--- src/rtl/mem_arbiter_rr.sv ---
// Round-robin arbiter that puts NUM_PORTS cache-line clients onto one pmem port.
// Latency: 1 cycle from IDLE to grant. Back-to-back grants chain on pmem_resp with no idle cycle.
// Backpressure: a client holds its request until its resp; ports that are not granted wait.
//
// Ports: clk/rst (async, active-high); req_read/req_write/req_addr/req_wdata per client;
//   req_resp/req_rdata back to each client; pmem_read/pmem_write/pmem_addr/pmem_wdata
//   to memory; pmem_resp/pmem_rdata from memory; arb_timeout sticky watchdog flag.
// Optional: define ARB_TIMEOUT_EN to add the BUSY watchdog and the arb_timeout port.
module mem_arbiter_rr #(
  parameter int NUM_PORTS      = 2,
  parameter int DATA_W         = 256,
  parameter int ADDR_W         = 32,
  parameter int TIMEOUT_CYCLES = 1024
) (
  input  logic                        clk,
  input  logic                        rst,
  input  logic [NUM_PORTS-1:0]        req_read,
  input  logic [NUM_PORTS-1:0]        req_write,
  input  logic [NUM_PORTS*ADDR_W-1:0] req_addr,
  input  logic [NUM_PORTS*DATA_W-1:0] req_wdata,
  output logic [NUM_PORTS-1:0]        req_resp,
  output logic [NUM_PORTS*DATA_W-1:0] req_rdata,
  output logic                        pmem_read,
  output logic                        pmem_write,
  output logic [ADDR_W-1:0]           pmem_addr,
  output logic [DATA_W-1:0]           pmem_wdata,
  input  logic                        pmem_resp,
  input  logic [DATA_W-1:0]           pmem_rdata
`ifdef ARB_TIMEOUT_EN
  ,
  output logic                        arb_timeout
`endif
);

  localparam int IW = (NUM_PORTS > 1) ? $clog2(NUM_PORTS) : 1;

  if (NUM_PORTS < 2) begin : g_bad_ports
    $error("mem_arbiter_rr needs at least two ports");
  end
  if (TIMEOUT_CYCLES < 1) begin : g_bad_timeout
    $error("mem_arbiter_rr needs TIMEOUT_CYCLES >= 1");
  end

  typedef enum logic {IDLE, BUSY} state_t;

  state_t               state;
  logic [IW-1:0]        grant;
  logic [IW-1:0]        rr_ptr;
  logic [NUM_PORTS-1:0] req;
  logic                 timeout_hit;

  assign req = req_read | req_write;

  // Two searches run in parallel: from rr_ptr+1 over all ports (used in IDLE) and
  // from grant+1 over the other NUM_PORTS-1 ports (used for chaining on pmem_resp).
  // Indices carry one extra bit so the wrap works for non-power-of-two port counts.
  logic [IW-1:0] idle_pick, chain_pick;
  logic          idle_hit, chain_hit;
  logic [IW:0]   ia, ic;

  always_comb begin
    idle_pick  = '0;
    idle_hit   = 1'b0;
    chain_pick = '0;
    chain_hit  = 1'b0;
    ia         = '0;
    ic         = '0;
    for (int k = 1; k <= NUM_PORTS; k++) begin
      ia = {1'b0, rr_ptr} + (IW+1)'(k);
      if (ia >= (IW+1)'(NUM_PORTS)) ia = ia - (IW+1)'(NUM_PORTS);
      if (!idle_hit && req[ia[IW-1:0]]) begin
        idle_hit  = 1'b1;
        idle_pick = ia[IW-1:0];
      end
      if (k < NUM_PORTS) begin
        ic = {1'b0, grant} + (IW+1)'(k);
        if (ic >= (IW+1)'(NUM_PORTS)) ic = ic - (IW+1)'(NUM_PORTS);
        if (!chain_hit && req[ic[IW-1:0]]) begin
          chain_hit  = 1'b1;
          chain_pick = ic[IW-1:0];
        end
      end
    end
  end

  // Memory side and responses follow the granted port combinationally while BUSY;
  // gating with rst keeps everything quiet for the whole reset window.
  always_comb begin
    pmem_read  = 1'b0;
    pmem_write = 1'b0;
    pmem_addr  = '0;
    pmem_wdata = '0;
    req_resp   = '0;
    req_rdata  = '0;
    if (state == BUSY && !rst) begin
      pmem_read  = req_read[grant];
      pmem_write = req_write[grant];
      pmem_addr  = req_addr[int'(grant)*ADDR_W +: ADDR_W];
      pmem_wdata = req_wdata[int'(grant)*DATA_W +: DATA_W];
      req_resp[grant] = pmem_resp;
      req_rdata[int'(grant)*DATA_W +: DATA_W] = pmem_rdata;
    end
  end

`ifdef ARB_TIMEOUT_EN
  localparam int TCW = $clog2(TIMEOUT_CYCLES + 1);
  logic [TCW-1:0] to_cnt;

  // Fires on the TIMEOUT_CYCLES-th consecutive BUSY cycle without a response.
  assign timeout_hit = (state == BUSY) && !pmem_resp && req[grant] &&
                       (to_cnt == TCW'(TIMEOUT_CYCLES - 1));

  always_ff @(posedge clk or posedge rst) begin
    if (rst) begin
      to_cnt      <= '0;
      arb_timeout <= 1'b0;
    end else begin
      if (state == BUSY && !pmem_resp && req[grant] && !timeout_hit)
        to_cnt <= to_cnt + 1'b1;
      else
        to_cnt <= '0;
      if (timeout_hit) arb_timeout <= 1'b1;
    end
  end
`else
  assign timeout_hit = 1'b0;
`endif

  always_ff @(posedge clk or posedge rst) begin
    if (rst) begin
      state  <= IDLE;
      grant  <= '0;
      rr_ptr <= IW'(NUM_PORTS - 1);
    end else begin
      case (state)
        IDLE: begin
          if (idle_hit) begin
            grant <= idle_pick;
            state <= BUSY;
          end
        end
        BUSY: begin
          if (pmem_resp) begin
            rr_ptr <= grant;
            if (chain_hit) grant <= chain_pick;
            else           state <= IDLE;
          end else if (!req[grant]) begin
            // Abort: pointer untouched so the aborting port keeps its place.
            state <= IDLE;
          end else if (timeout_hit) begin
            // Hung transaction: skip past it so the others get served.
            rr_ptr <= grant;
            state  <= IDLE;
          end
        end
        default: state <= IDLE;
      endcase
    end
  end

endmodule

--- config.mk ---
export PLATFORM = ihp-sg13g2
export DESIGN_NAME = mem_arbiter_rr
export DESIGN_NICKNAME = d
export VERILOG_FILES = /design/src/rtl/mem_arbiter_rr.sv
export SDC_FILE = /design/constraint.sdc
export NUM_CORES = 1
export LEC_CHECK = 0
export BUFFER_PORTS_ARGS = -buffer_cell sg13g2_buf_1
export CELL_PAD_IN_SITES_DETAIL_PLACEMENT = 1
export CELL_PAD_IN_SITES_GLOBAL_PLACEMENT = 1
export CORE_AREA = 20 20 535 538
export CTS_BUF_LIST = sg13g2_buf_16
export DETAILED_ROUTE_END_ITERATION = 8
export DIE_AREA = 0 0 555 558
export GPL_TIMING_DRIVEN = 0
export PLACE_DENSITY_LB_ADDON = 0.2
export SYNTH_ARGS = -nofsm -noshare
export SYNTH_HDL_FRONTEND = slang
export SYNTH_SLANG_ARGS = --single-unit
--- constraint.sdc ---
create_clock -name clk -period 1.2 [get_ports clk]
set_input_delay 0.3 -clock clk [delete_from_list [all_inputs] [get_ports clk]]
set_output_delay 0.3 -clock clk [all_outputs]
set_load 0.01 [all_outputs]
==> flow_summary.yaml, run 1 <==
outcome:
  result_of_the_run: "complete, but fails checks"
  violations_in_the_final_reports: "max-fanout violations, negative setup slack"
worst_setup_path:
  end_kind: "flip-flop"
  critPathKind: "flip-flop to flip-flop"
  max_fanout_on_critical_path: 4
  max_stage_delay_ps: 190
  timing.critical_path.cells: "inv_2 -> buf_2 -> buf_1 -> buf_1 -> buf_1 -> buf_1 -> buf_1 -> buf_1 -> buf_1 -> buf_1 -> buf_1 -> buf_1 -> buf_1 -> buf_1 -> buf_1 -> buf_1 -> buf_1 -> buf_1 -> buf_1 -> a21o_1 -> a22oi_1"
  cp_slowest_cell: "dfrbpq_2"
  timing.critical_path.from_type: "flip-flop"
  ff2ff_path_depth: 21
  cp.required_ps: 1190
  crit_arrival_ps: 1690
  path_common_cell: "buf_1"
global_route:
  grt-busiest-layer: "Metal2"
  gr_metal2_demand_resource_pct: 21.1
  grt_pass1_vias: 19100
  grt_start_max_net_pins: 9
  grt_pass1_wl_mm: 283
  grt_overflow: 0
  metal4_capacity_usage_during_global_routing_pct: 0.688
  grtUsageTotal_pct: 9.42
  grtUsagemetal3_pct: 16.2
  antenna_found_initial: 48
clocking:
  clock_latency_on_the_worst_skew_pair_ps: 120
  h-tree-depth: 1
  tritoncts: "done"
  cts_max_path_buffers: 2
  cts_hold_buffers: 0
  cts_buffers: 3
  tritoncts_num_sinks: 3
  path_clk_slew_ps: 20
  clock-root-buffer: "buf_16"
hold_path:
  min_delay_path_depth: 2
  holdCritPathClass: "flip-flop to flip-flop"
synthesis:
  yosysSeqAreaShare_pct: 0.953
  postSynthNetCount: 2372
  netlist-cell-type-count: 21
  synth.avg_cell_area_um2: 10.1
  synth-warning-count: 1
  synth-seq-cells: 3
  syn-instance-count: 1533
  cell_area_after_synthesis_mm2: 0.0154
detailed_routing:
  ant_nets: 0
  via_count: 17900
  first_pass_iters: 4
  wire_per_inst_um: 69.3
  drtIter0Drc: 1025
  route.final.wire_length_mm: 237
  route.detailed.drc: 0
  viasPerCell: 5.24
timing:
  slew_headroom_pct: 88.4
  layout_worst_path_cycle_share_pct: 142
  hold_viol_final: 0
  grt_setup_unrepaired: "true"
  final-setup-viol-count: 805
  final_max_slew_violation_count: 0
  clock_skew_ps: 1.07
  finalHoldWorstSlack_ps: 279
  clock_period_minus_worst_slack_ps: 1710
  final.setup.worst_slack_ps: -506
  final.setup.tns_ps: -269950
  number_of_max_fanout_violations_in_the_final_report: 1
  tightestPinTransition_ps: 291
  max_freq_mhz: 586
finish:
  register_cell_area_after_layout_um2: 149
  post_route_cells_drive_above_1_share_pct: 34.9
  finish.instance_area_mm2: 0.0406
  area.growth.synth_to_final_pct: 163
  fillCellCount: 20700
  design.final.nets: 4251
  multi_input_comb_area_mm2: 0.0115
placement:
  cell_area_after_placement_mm2: 0.0282
  globalplace.congestion: 0.687
  detailed_place_hpwl_mm: 225
  i_o_buffers: 1641
  pre_cts_ws_ps: -1840
floorplan:
  boundaryPins: 1643
  n_tap_cell: 0
  die_area_mm2: 0.310
  die_width_um: 555
  die_h_um: 558
  row_count: 136
  initial_utilization_pct: 5.83
  placeableCoreArea_mm2: 0.265
pwr:
  irDropWorstVdd_mv: 11.4
  cellLeakagePower_nw: 14200
  power_density_mw_per_mm2: 640
job:
  maxCapViolCount: 0
## worst max-delay path: cells and delay by family (launching register included)
kind	cells	cell delay, ps
flip-flops	1	190
AO/OA/AOI/OAI	2	180
buffers and inverters	19	1170
## area by class of cell
cell class | count | area share, %
Timing Repair Buffer | 1882 | 56.5
Multi-Input combinational cell | 1110 | 28.2
Buffer | 118 | 10.5
Inverter | 294 | 3.97
Sequential cell | 3 | 0.366
Clock buffer | 3 | 0.335
Antenna cell | 12 | 0.161
Clock inverter | 1 | 0.0134
## sequential cells by signal (all words and copies together), names as in the netlist
register  flops
rr_ptr        1
grant         1
state         1
## synth_stat cells (all sizes together)
cell type  instances  area (um^2)
and2             514         4660
a21o             291         3700
nor2             293         2490
nand2b             2         18.1
and3               2         25.4
inv              294         1600
dfrbpq             3          147
o21ai              1         9.07
mux2               1         18.1
nor3               1         16.3
xor2               1         14.5
buf              126         2680
a22oi              2         21.7
nand3b             1         12.7
a21oi              1         9.07
## what timing repair did
action	CTS	global route
gates resized for setup	929	767
setup buffers	68	57
endpoints found under the setup margin	804	805
pin swaps	62	73
## cells in the final DEF, fill, tap and decap left out, types with 12 or more instances in the layout
master	n
buf_1	1081
and2_1	461
buf_2	410
buf_8	318
inv_1	293
a21o_1	266
nor2_2	187
buf_16	177
nor2_1	106
and2_2	53
a21o_2	25
buf_4	17
antennanp	12
## per-stage QoR
| step | std cells | util, % | power, mW |
|---|---|---|---|
| 2_1_floorplan | 1533 | - | 7.44 |
| 6_report | 3423 | 15.4 | 26.0 |
| 3_5_place_dp | 3294 | 10.7 | 16.2 |
| 4_1_cts | 3362 | 13.1 | 21.6 |
| 3_3_place_gp | 3174 | 10.3 | 15.4 |
| 5_1_grt | 3415 | 15.3 | 27.5 |
## cells by family after synthesis
group / count (synthesis) / share of synthesized area (%)
simple gates: 813 / 46.8
flops: 3 / 0.953
compound gates: 295 / 24.2
xor+xnor: 1 / 0.0941
mux: 1 / 0.118
buf+inv: 420 / 27.8
## layer usage
layer | part of all wire (%) | routed length, um
Metal3 | 48 | 113000
Metal5 | 0.47 | 1110
Metal2 | 49 | 116000
Metal4 | 3.0 | 7060
## report_power, final
part,internal [mW],switching (mW)
logic,14.4,11.0
registers,0.191,0.0166
clock network,0.365,0.0701
total,14.9,11.0
## worst paths after layout
path,from,to,slack (ps)
worst max register to register,state$_DFF_PP0_,grant$_DFFE_PP0P_,-510
worst max-delay path,state$_DFF_PP0_,grant$_DFFE_PP0P_,-510
min in group asynchronous,rst,rr_ptr$_DFFE_PP1P_,380
worst min-delay path,rr_ptr$_DFFE_PP1P_,rr_ptr$_DFFE_PP1P_,280
worst min register to register,rr_ptr$_DFFE_PP1P_,rr_ptr$_DFFE_PP1P_,280
max in group asynchronous,rst,state$_DFF_PP0_,800
No activity file was read; power rests on OpenSTA's default activity.
==> run 2: changes to the inputs <==
--- a/config.mk
+++ b/config.mk
@@ -16,2 +16,4 @@
 export PLACE_DENSITY_LB_ADDON = 0.2
+export SKIP_LAST_GASP = 1
+export SLEW_MARGIN = 20
 export SYNTH_ARGS = -nofsm -noshare
--- a/constraint.sdc
+++ b/constraint.sdc
@@ -3,2 +3,2 @@
 set_output_delay 0.3 -clock clk [all_outputs]
-set_load 0.01 [all_outputs]
+set_load 0.02 [all_outputs]
==> run 2 against run 1 <==
  * The flow still finishes with violations (max-fanout violations, negative setup slack)
  * Clock skew is essentially flat
  * Wire length grew 5.7%
  * Critical path depth shrank 10
  * Non-clock buffer count grew 11
  * Clock-buffer cell count is the same
  * Via count is essentially flat
  * Clock power shrank 0.9%
  * Sequential share of layout area is essentially flat
  * First-iteration DRC count grew 12%
  * Maximum frequency shrank 3.7%
  * Critical endpoint is now req_rdata[474]
  * Largest power group unchanged
  * Worst setup slack lost 66 ps
==> flow_summary.yaml, run 2 (synthesis gave the netlist of run 1 again) <==
placement:
  i_o_buffers: 1641
  cell_area_after_placement_mm2: 0.0284
  detailed_place_hpwl_mm: 238
  globalplace.congestion: 0.704
floorplan:
  boundaryPins: 1643
  n_tap_cell: 0
  row_count: 136
  initial_utilization_pct: 5.83
  die_h_um: 558
  placeableCoreArea_mm2: 0.265
  die_width_um: 555
  die_area_mm2: 0.310
worst_setup_path:
  crit_arrival_ps: 1470
  timing.critical_path.from_type: "flip-flop"
  critPathKind: "flip-flop to primary output"
  cp.required_ps: 900
  ff2ff_path_depth: 5
  reg2reg_setup_slack_ps: 360
  max_fanout_on_critical_path: 8
  end_kind: "primary output"
global_route:
  grt_pass1_vias: 18800
  grtUsageTotal_pct: 9.96
  antenna_found_initial: 72
  grt_pass1_wl_mm: 295
  grt_start_max_net_pins: 9
  grt_overflow: 0
pwr:
  p_int_mw: 16.6
  power.sequential.fraction_pct: 0.7
  report.power.total_mw: 30.1
  combinationalPowerShare_pct: 97.9
  power.switching_mw: 13.5
  switching_share_pct: 44.7
  cellLeakagePower_nw: 14100
  power_density_mw_per_mm2: 696
  share_clk_of_total_power_pct: 1.5
  irDropWorstVdd_mv: 10.7
hold_path:
  min_delay_path_depth: 2
  holdCritPathClass: "flip-flop to flip-flop"
timing:
  slew_headroom_pct: 84.9
  hold_viol_final: 0
  final-setup-viol-count: 804
  layout_worst_path_cycle_share_pct: 148
  clock_period_minus_worst_slack_ps: 1770
  number_of_max_fanout_violations_in_the_final_report: 2
  clock_skew_ps: 0.692
  final_max_slew_violation_count: 0
  grt_setup_unrepaired: "true"
  tightestPinTransition_ps: 378
  final.setup.worst_slack_ps: -572
  max_freq_mhz: 564
clocking:
  cts_hold_buffers: 0
  cts_buffers: 3
  tritoncts_num_sinks: 3
  clock_latency_on_the_worst_skew_pair_ps: 120
  tritoncts: "done"
  cts_max_path_buffers: 2
  path_clk_slew_ps: 20
  h-tree-depth: 1
  clock-root-buffer: "buf_16"
finish:
  design.final.nets: 4262
  reg_top3: "grant x1, rr_ptr x1, state x1"
  post_route_cells_drive_above_1_share_pct: 36.4
  register_cell_area_after_layout_um2: 147
  leading_cell_type_in_the_layout_fill_and_taps_excluded: "buf_1"
  area.growth.synth_to_final_pct: 181
  multi_input_comb_area_mm2: 0.0118
  fillCellCount: 20400
  layout.cells.most_common_list: "1188 x buf_1, 513 x buf_8, 371 x and2_1"
  finish.instance_area_mm2: 0.0433
detailed_routing:
  wire_per_inst_um: 72.9
  metal4_wirelength_mm: 5.90
  via_count: 17900
  drtIter0Drc: 1146
  first_pass_iters: 4
  route.final.wire_length_mm: 251
  viasPerCell: 5.21
  ant_nets: 0
  metal3_wirelength_mm: 115
  top_signal_layer_used: "Metal5"
  route.detailed.drc: 0
  metal2Wirelength_mm: 128
outcome:
  result_of_the_run: "complete, but fails checks"
  violations_in_the_final_reports: "max-fanout violations, negative setup slack"
job:
  maxCapViolCount: 0
## run 2: changes by cell type in the layout (fill, tap and decap cells not counted), sizes merged
cell and change:
buf +11, antennanp +7
## run 2: final timing paths
| kind | from | endpoint |
|---|---|---|
| worst min register to register | rr_ptr$_DFFE_PP1P_ | rr_ptr$_DFFE_PP1P_ |
| worst max register to register | grant$_DFFE_PP0P_ | state$_DFF_PP0_ |
| worst max-delay path | state$_DFF_PP0_ | req_rdata[474] |
| min in group asynchronous | rst | rr_ptr$_DFFE_PP1P_ |
| worst min-delay path | rr_ptr$_DFFE_PP1P_ | rr_ptr$_DFFE_PP1P_ |
| max in group asynchronous | rst | grant$_DFFE_PP0P_ |
## run 2: worst max-delay path, stage by stage, from the launching register on
cell,delay [ps]
dfrbpq_1,180
buf_8,80
buf_1,80
buf_8,80
and3_1,120
buf_8,110
buf_16,80
buf_16,90
buf_8,80
buf_1,140
and2_1,120
buf_1,170
## run 2: per-stage QoR
step,setup TNS [ps],hold slack [ps],instances,util [%],setup slack [ps]
after CTS,-462850,283,3316,12.0,-690
after detailed placement,-809450,278,3294,10.7,-2050
after global routing,-475650,308,3433,16.3,-727
final,-350510,285,3441,16.4,-572
after global placement,-339850,278,3174,10.4,-835
after floorplan,-3970,263,1533,-,-21.1
## run 2: layout make-up
class                   count  area share (%)
multi-input cells        1110            27.2
repair buffers           1896            59.2
inverters                 294            3.72
clock inverters             1          0.0126
flip-flops and latches      3           0.340
diodes                     19           0.239
clock buffers               3           0.315
plain buffers             115            9.00
## run 2: timing repair
action	CTS	global route
pin swaps	27	96
endpoints found under the setup margin	804	804
resized for setup	574	1326
setup buffers	18	117
## run 2: layer usage
metal	vias to the layer above	global-route usage [%]
Metal5	-	0.0778
Metal4	104	0.507
Metal3	531	16.7
Metal2	8959	23.1
Metal1	8331	-
## run 2: power groups by stage
stage	combinational, mW	clock, mW	sequential (mW)
3_5_place_dp	18.3	0	0.203
6_report	29.5	0.444	0.202
4_1_cts	21.1	0.435	0.202
3_3_place_gp	17.5	0	0.203
2_1_floorplan	9.19	0	0.201
5_1_grt	31.1	0.444	0.204
==> run 3: changes to the inputs <==
CORE_AREA = 20 20 538 541   (was 20 20 535 538)
CTS_CLUSTER_DIAMETER = 30   (was default)
DIE_AREA = 0 0 558 561   (was 0 0 555 558)
clock period = 2.2 ns   (was 1.2 ns; I/O delays follow)
==> run 3 against run 2 <==
  * The flow finishes with violations (negative setup slack)
  * Non-clock buffer count down 91
  * Core utilization fell by 3.4 points
  * Wire length fell by 5.5%
  * Largest cell class unchanged
  * First-iteration DRC count down 22%
  * Worst hold slack better by 3.9 ps
==> flow_summary.yaml, run 3 (synthesis gave the netlist of run 1 again) <==
hold_path:
  min_delay_path_depth: 2
  holdCritPathClass: "flip-flop to flip-flop"
  hold_end: "rr_ptr$_DFFE_PP1P_"
  hold_start: "rr_ptr$_DFFE_PP1P_"
timing:
  layout_worst_path_cycle_share_pct: 101
  final.setup.worst_slack_ps: -29.5
  hold_viol_final: 0
  finalHoldWorstSlack_ps: 289
  final.setup.tns_ps: -39.4
  final_max_slew_violation_count: 0
  tightestPinTransition_ps: 282
  final-setup-viol-count: 4
  max_freq_mhz: 449
  grt_setup_unrepaired: "true"
  clock_period_minus_worst_slack_ps: 2230
  slew_headroom_pct: 88.7
  number_of_max_fanout_violations_in_the_final_report: 0
  clock_skew_ps: 0.379
worst_setup_path:
  crit-reg2reg-launch: "grant$_DFFE_PP0P_"
  critical_path.reg2reg.endpoint: "state$_DFF_PP0_"
  max_fanout_on_critical_path: 8
  critPathKind: "input pin to primary output"
  crit_arrival_ps: 1680
  cp.required_ps: 1650
  timing.critical_path.from_type: "input pin"
  end_kind: "primary output"
  ff2ff_path_depth: 4
  reg2reg_setup_slack_ps: 1410
placement:
  detailed_place_hpwl_mm: 227
  pre_cts_ws_ps: -1430
  i_o_buffers: 1641
  globalplace.congestion: 0.676
finish:
  leading_cell_type_in_the_layout_fill_and_taps_excluded: "buf_1"
  fillCellCount: 21300
  design.final.nets: 4171
  layout.cells.most_common_list: "1184 x buf_1, 472 x and2_1, 344 x buf_2"
  post_route_cells_drive_above_1_share_pct: 28.7
  area.growth.synth_to_final_pct: 125
  reg_top3: "grant x1, rr_ptr x1, state x1"
global_route:
  grt_start_max_net_pins: 9
  grt_pass1_vias: 18800
  grt_pass1_wl_mm: 280
  antenna_found_initial: 50
  grt_overflow: 0
  grtUsageTotal_pct: 9.29
pwr:
  power.sequential.fraction_pct: 0.9
  power_density_mw_per_mm2: 359
  cellLeakagePower_nw: 14600
  irDropWorstVdd_mv: 4.65
  share_clk_of_total_power_pct: 2.0
  p_int_mw: 5.88
  power.switching_mw: 6.54
  combinationalPowerShare_pct: 97.1
  switching_share_pct: 52.6
clocking:
  clock_latency_on_the_worst_skew_pair_ps: 120
  clock-root-buffer: "buf_16"
  tritoncts_num_sinks: 3
  cts_max_path_buffers: 2
  cts_hold_buffers: 0
  cts_buffers: 3
  h-tree-depth: 1
  tritoncts: "done"
  path_clk_slew_ps: 20
detailed_routing:
  drtIter0Drc: 892
  route.detailed.drc: 0
  first_pass_iters: 4
  wire_per_inst_um: 71.0
  viasPerCell: 5.23
  via_count: 17500
  ant_nets: 0
  route.final.wire_length_mm: 237
floorplan:
  initial_utilization_pct: 5.76
  row_count: 137
  boundaryPins: 1643
  die_h_um: 561
  placeableCoreArea_mm2: 0.268
  die_width_um: 558
  n_tap_cell: 0
  die_area_mm2: 0.313
outcome:
  result_of_the_run: "complete, but fails checks"
  violations_in_the_final_reports: "negative setup slack"
job:
  maxCapViolCount: 0
==> run 3: changes by cell type in the layout (fill, tap and decap cells not counted), moves of 4 or more <==
cell,delta
a21o_1,+48
a21o_2,-48
and2_1,+101
and2_2,-101
antennanp,-12
buf_1,-4
buf_16,-102
buf_2,+229
buf_4,+46
buf_8,-260
nor2_1,+57
nor2_2,-57
==> run 3: worst max-delay path by stage <==
stage / startpoint / end / cells past startpoint
final: rst / pmem_wdata[132] / 11
after global routing: rst / req_rdata[89] / 11
after CTS: rst / pmem_wdata[249] / 12
after detailed placement: rst / pmem_addr[27] / 12
after global placement: rst / req_rdata[460] / 8
after floorplan: rst / req_rdata[381] / 6
==> run 3: cell type report <==
type	count	area [um^2]	share of cell area, %
plain buffers	123	3060	8.83
clock inverters	1	5.44	0.0157
multi-input cells	1110	11300	32.5
inverters	294	1600	4.63
diodes	7	38.1	0.110
clock buffers	3	136	0.393
repair buffers	1797	18400	53.1
flip-flops and latches	3	147	0.424
==> run 3: per-layer routing <==
layer / share of wire, % / track usage (%) / up-vias / routed length (um)
Metal1: - / - / 8131 / -
Metal2: 49 / 21.1 / 8764 / 117000
Metal3: 48 / 16.0 / 498 / 113000
Metal4: 2.6 / 0.460 / 74 / 6070
Metal5: 0.29 / 0.0301 / - / 697
==> run 3: metrics by stage <==
| step | instance area (um^2) | utilization, % | instances | power [mW] |
|---|---|---|---|---|
| floorplan | 15400 | - | 1533 | 5.06 |
| finish | 34700 | 12.9 | 3338 | 12.4 |
| global route | 34600 | 12.9 | 3334 | 13.2 |
| global placement | 27300 | 10.2 | 3174 | 9.37 |
| CTS | 31300 | 11.7 | 3310 | 11.3 |
| detailed placement | 28200 | 10.5 | 3294 | 9.77 |
==> run 3: power by group through the flow <==
stage               combinational, mW  sequential, mW  clock, mW
floorplan                        4.95           0.110          0
global placement                 9.26           0.110          0
detailed placement               9.66           0.111          0
CTS                              10.9           0.110      0.237
global route                     12.9           0.111      0.241
finish                           12.1           0.110      0.250
==> run 3: critical path, stage by stage <==
cell      delay (ps)
buf_16            60
nand3b_1         100
buf_4            100
buf_4             70
buf_8             70
buf_4            100
buf_2            100
buf_2            140
nor2_1           140
a21o_1           110
buf_1            130
==> run 3: what timing repair did <==
item	in CTS	in global routing
pin swaps	20	32
hold endpoints to repair	0	0
setup buffers	12	24
endpoints found under the setup margin	747	533
cloned	0	0
resized for setup	677	495
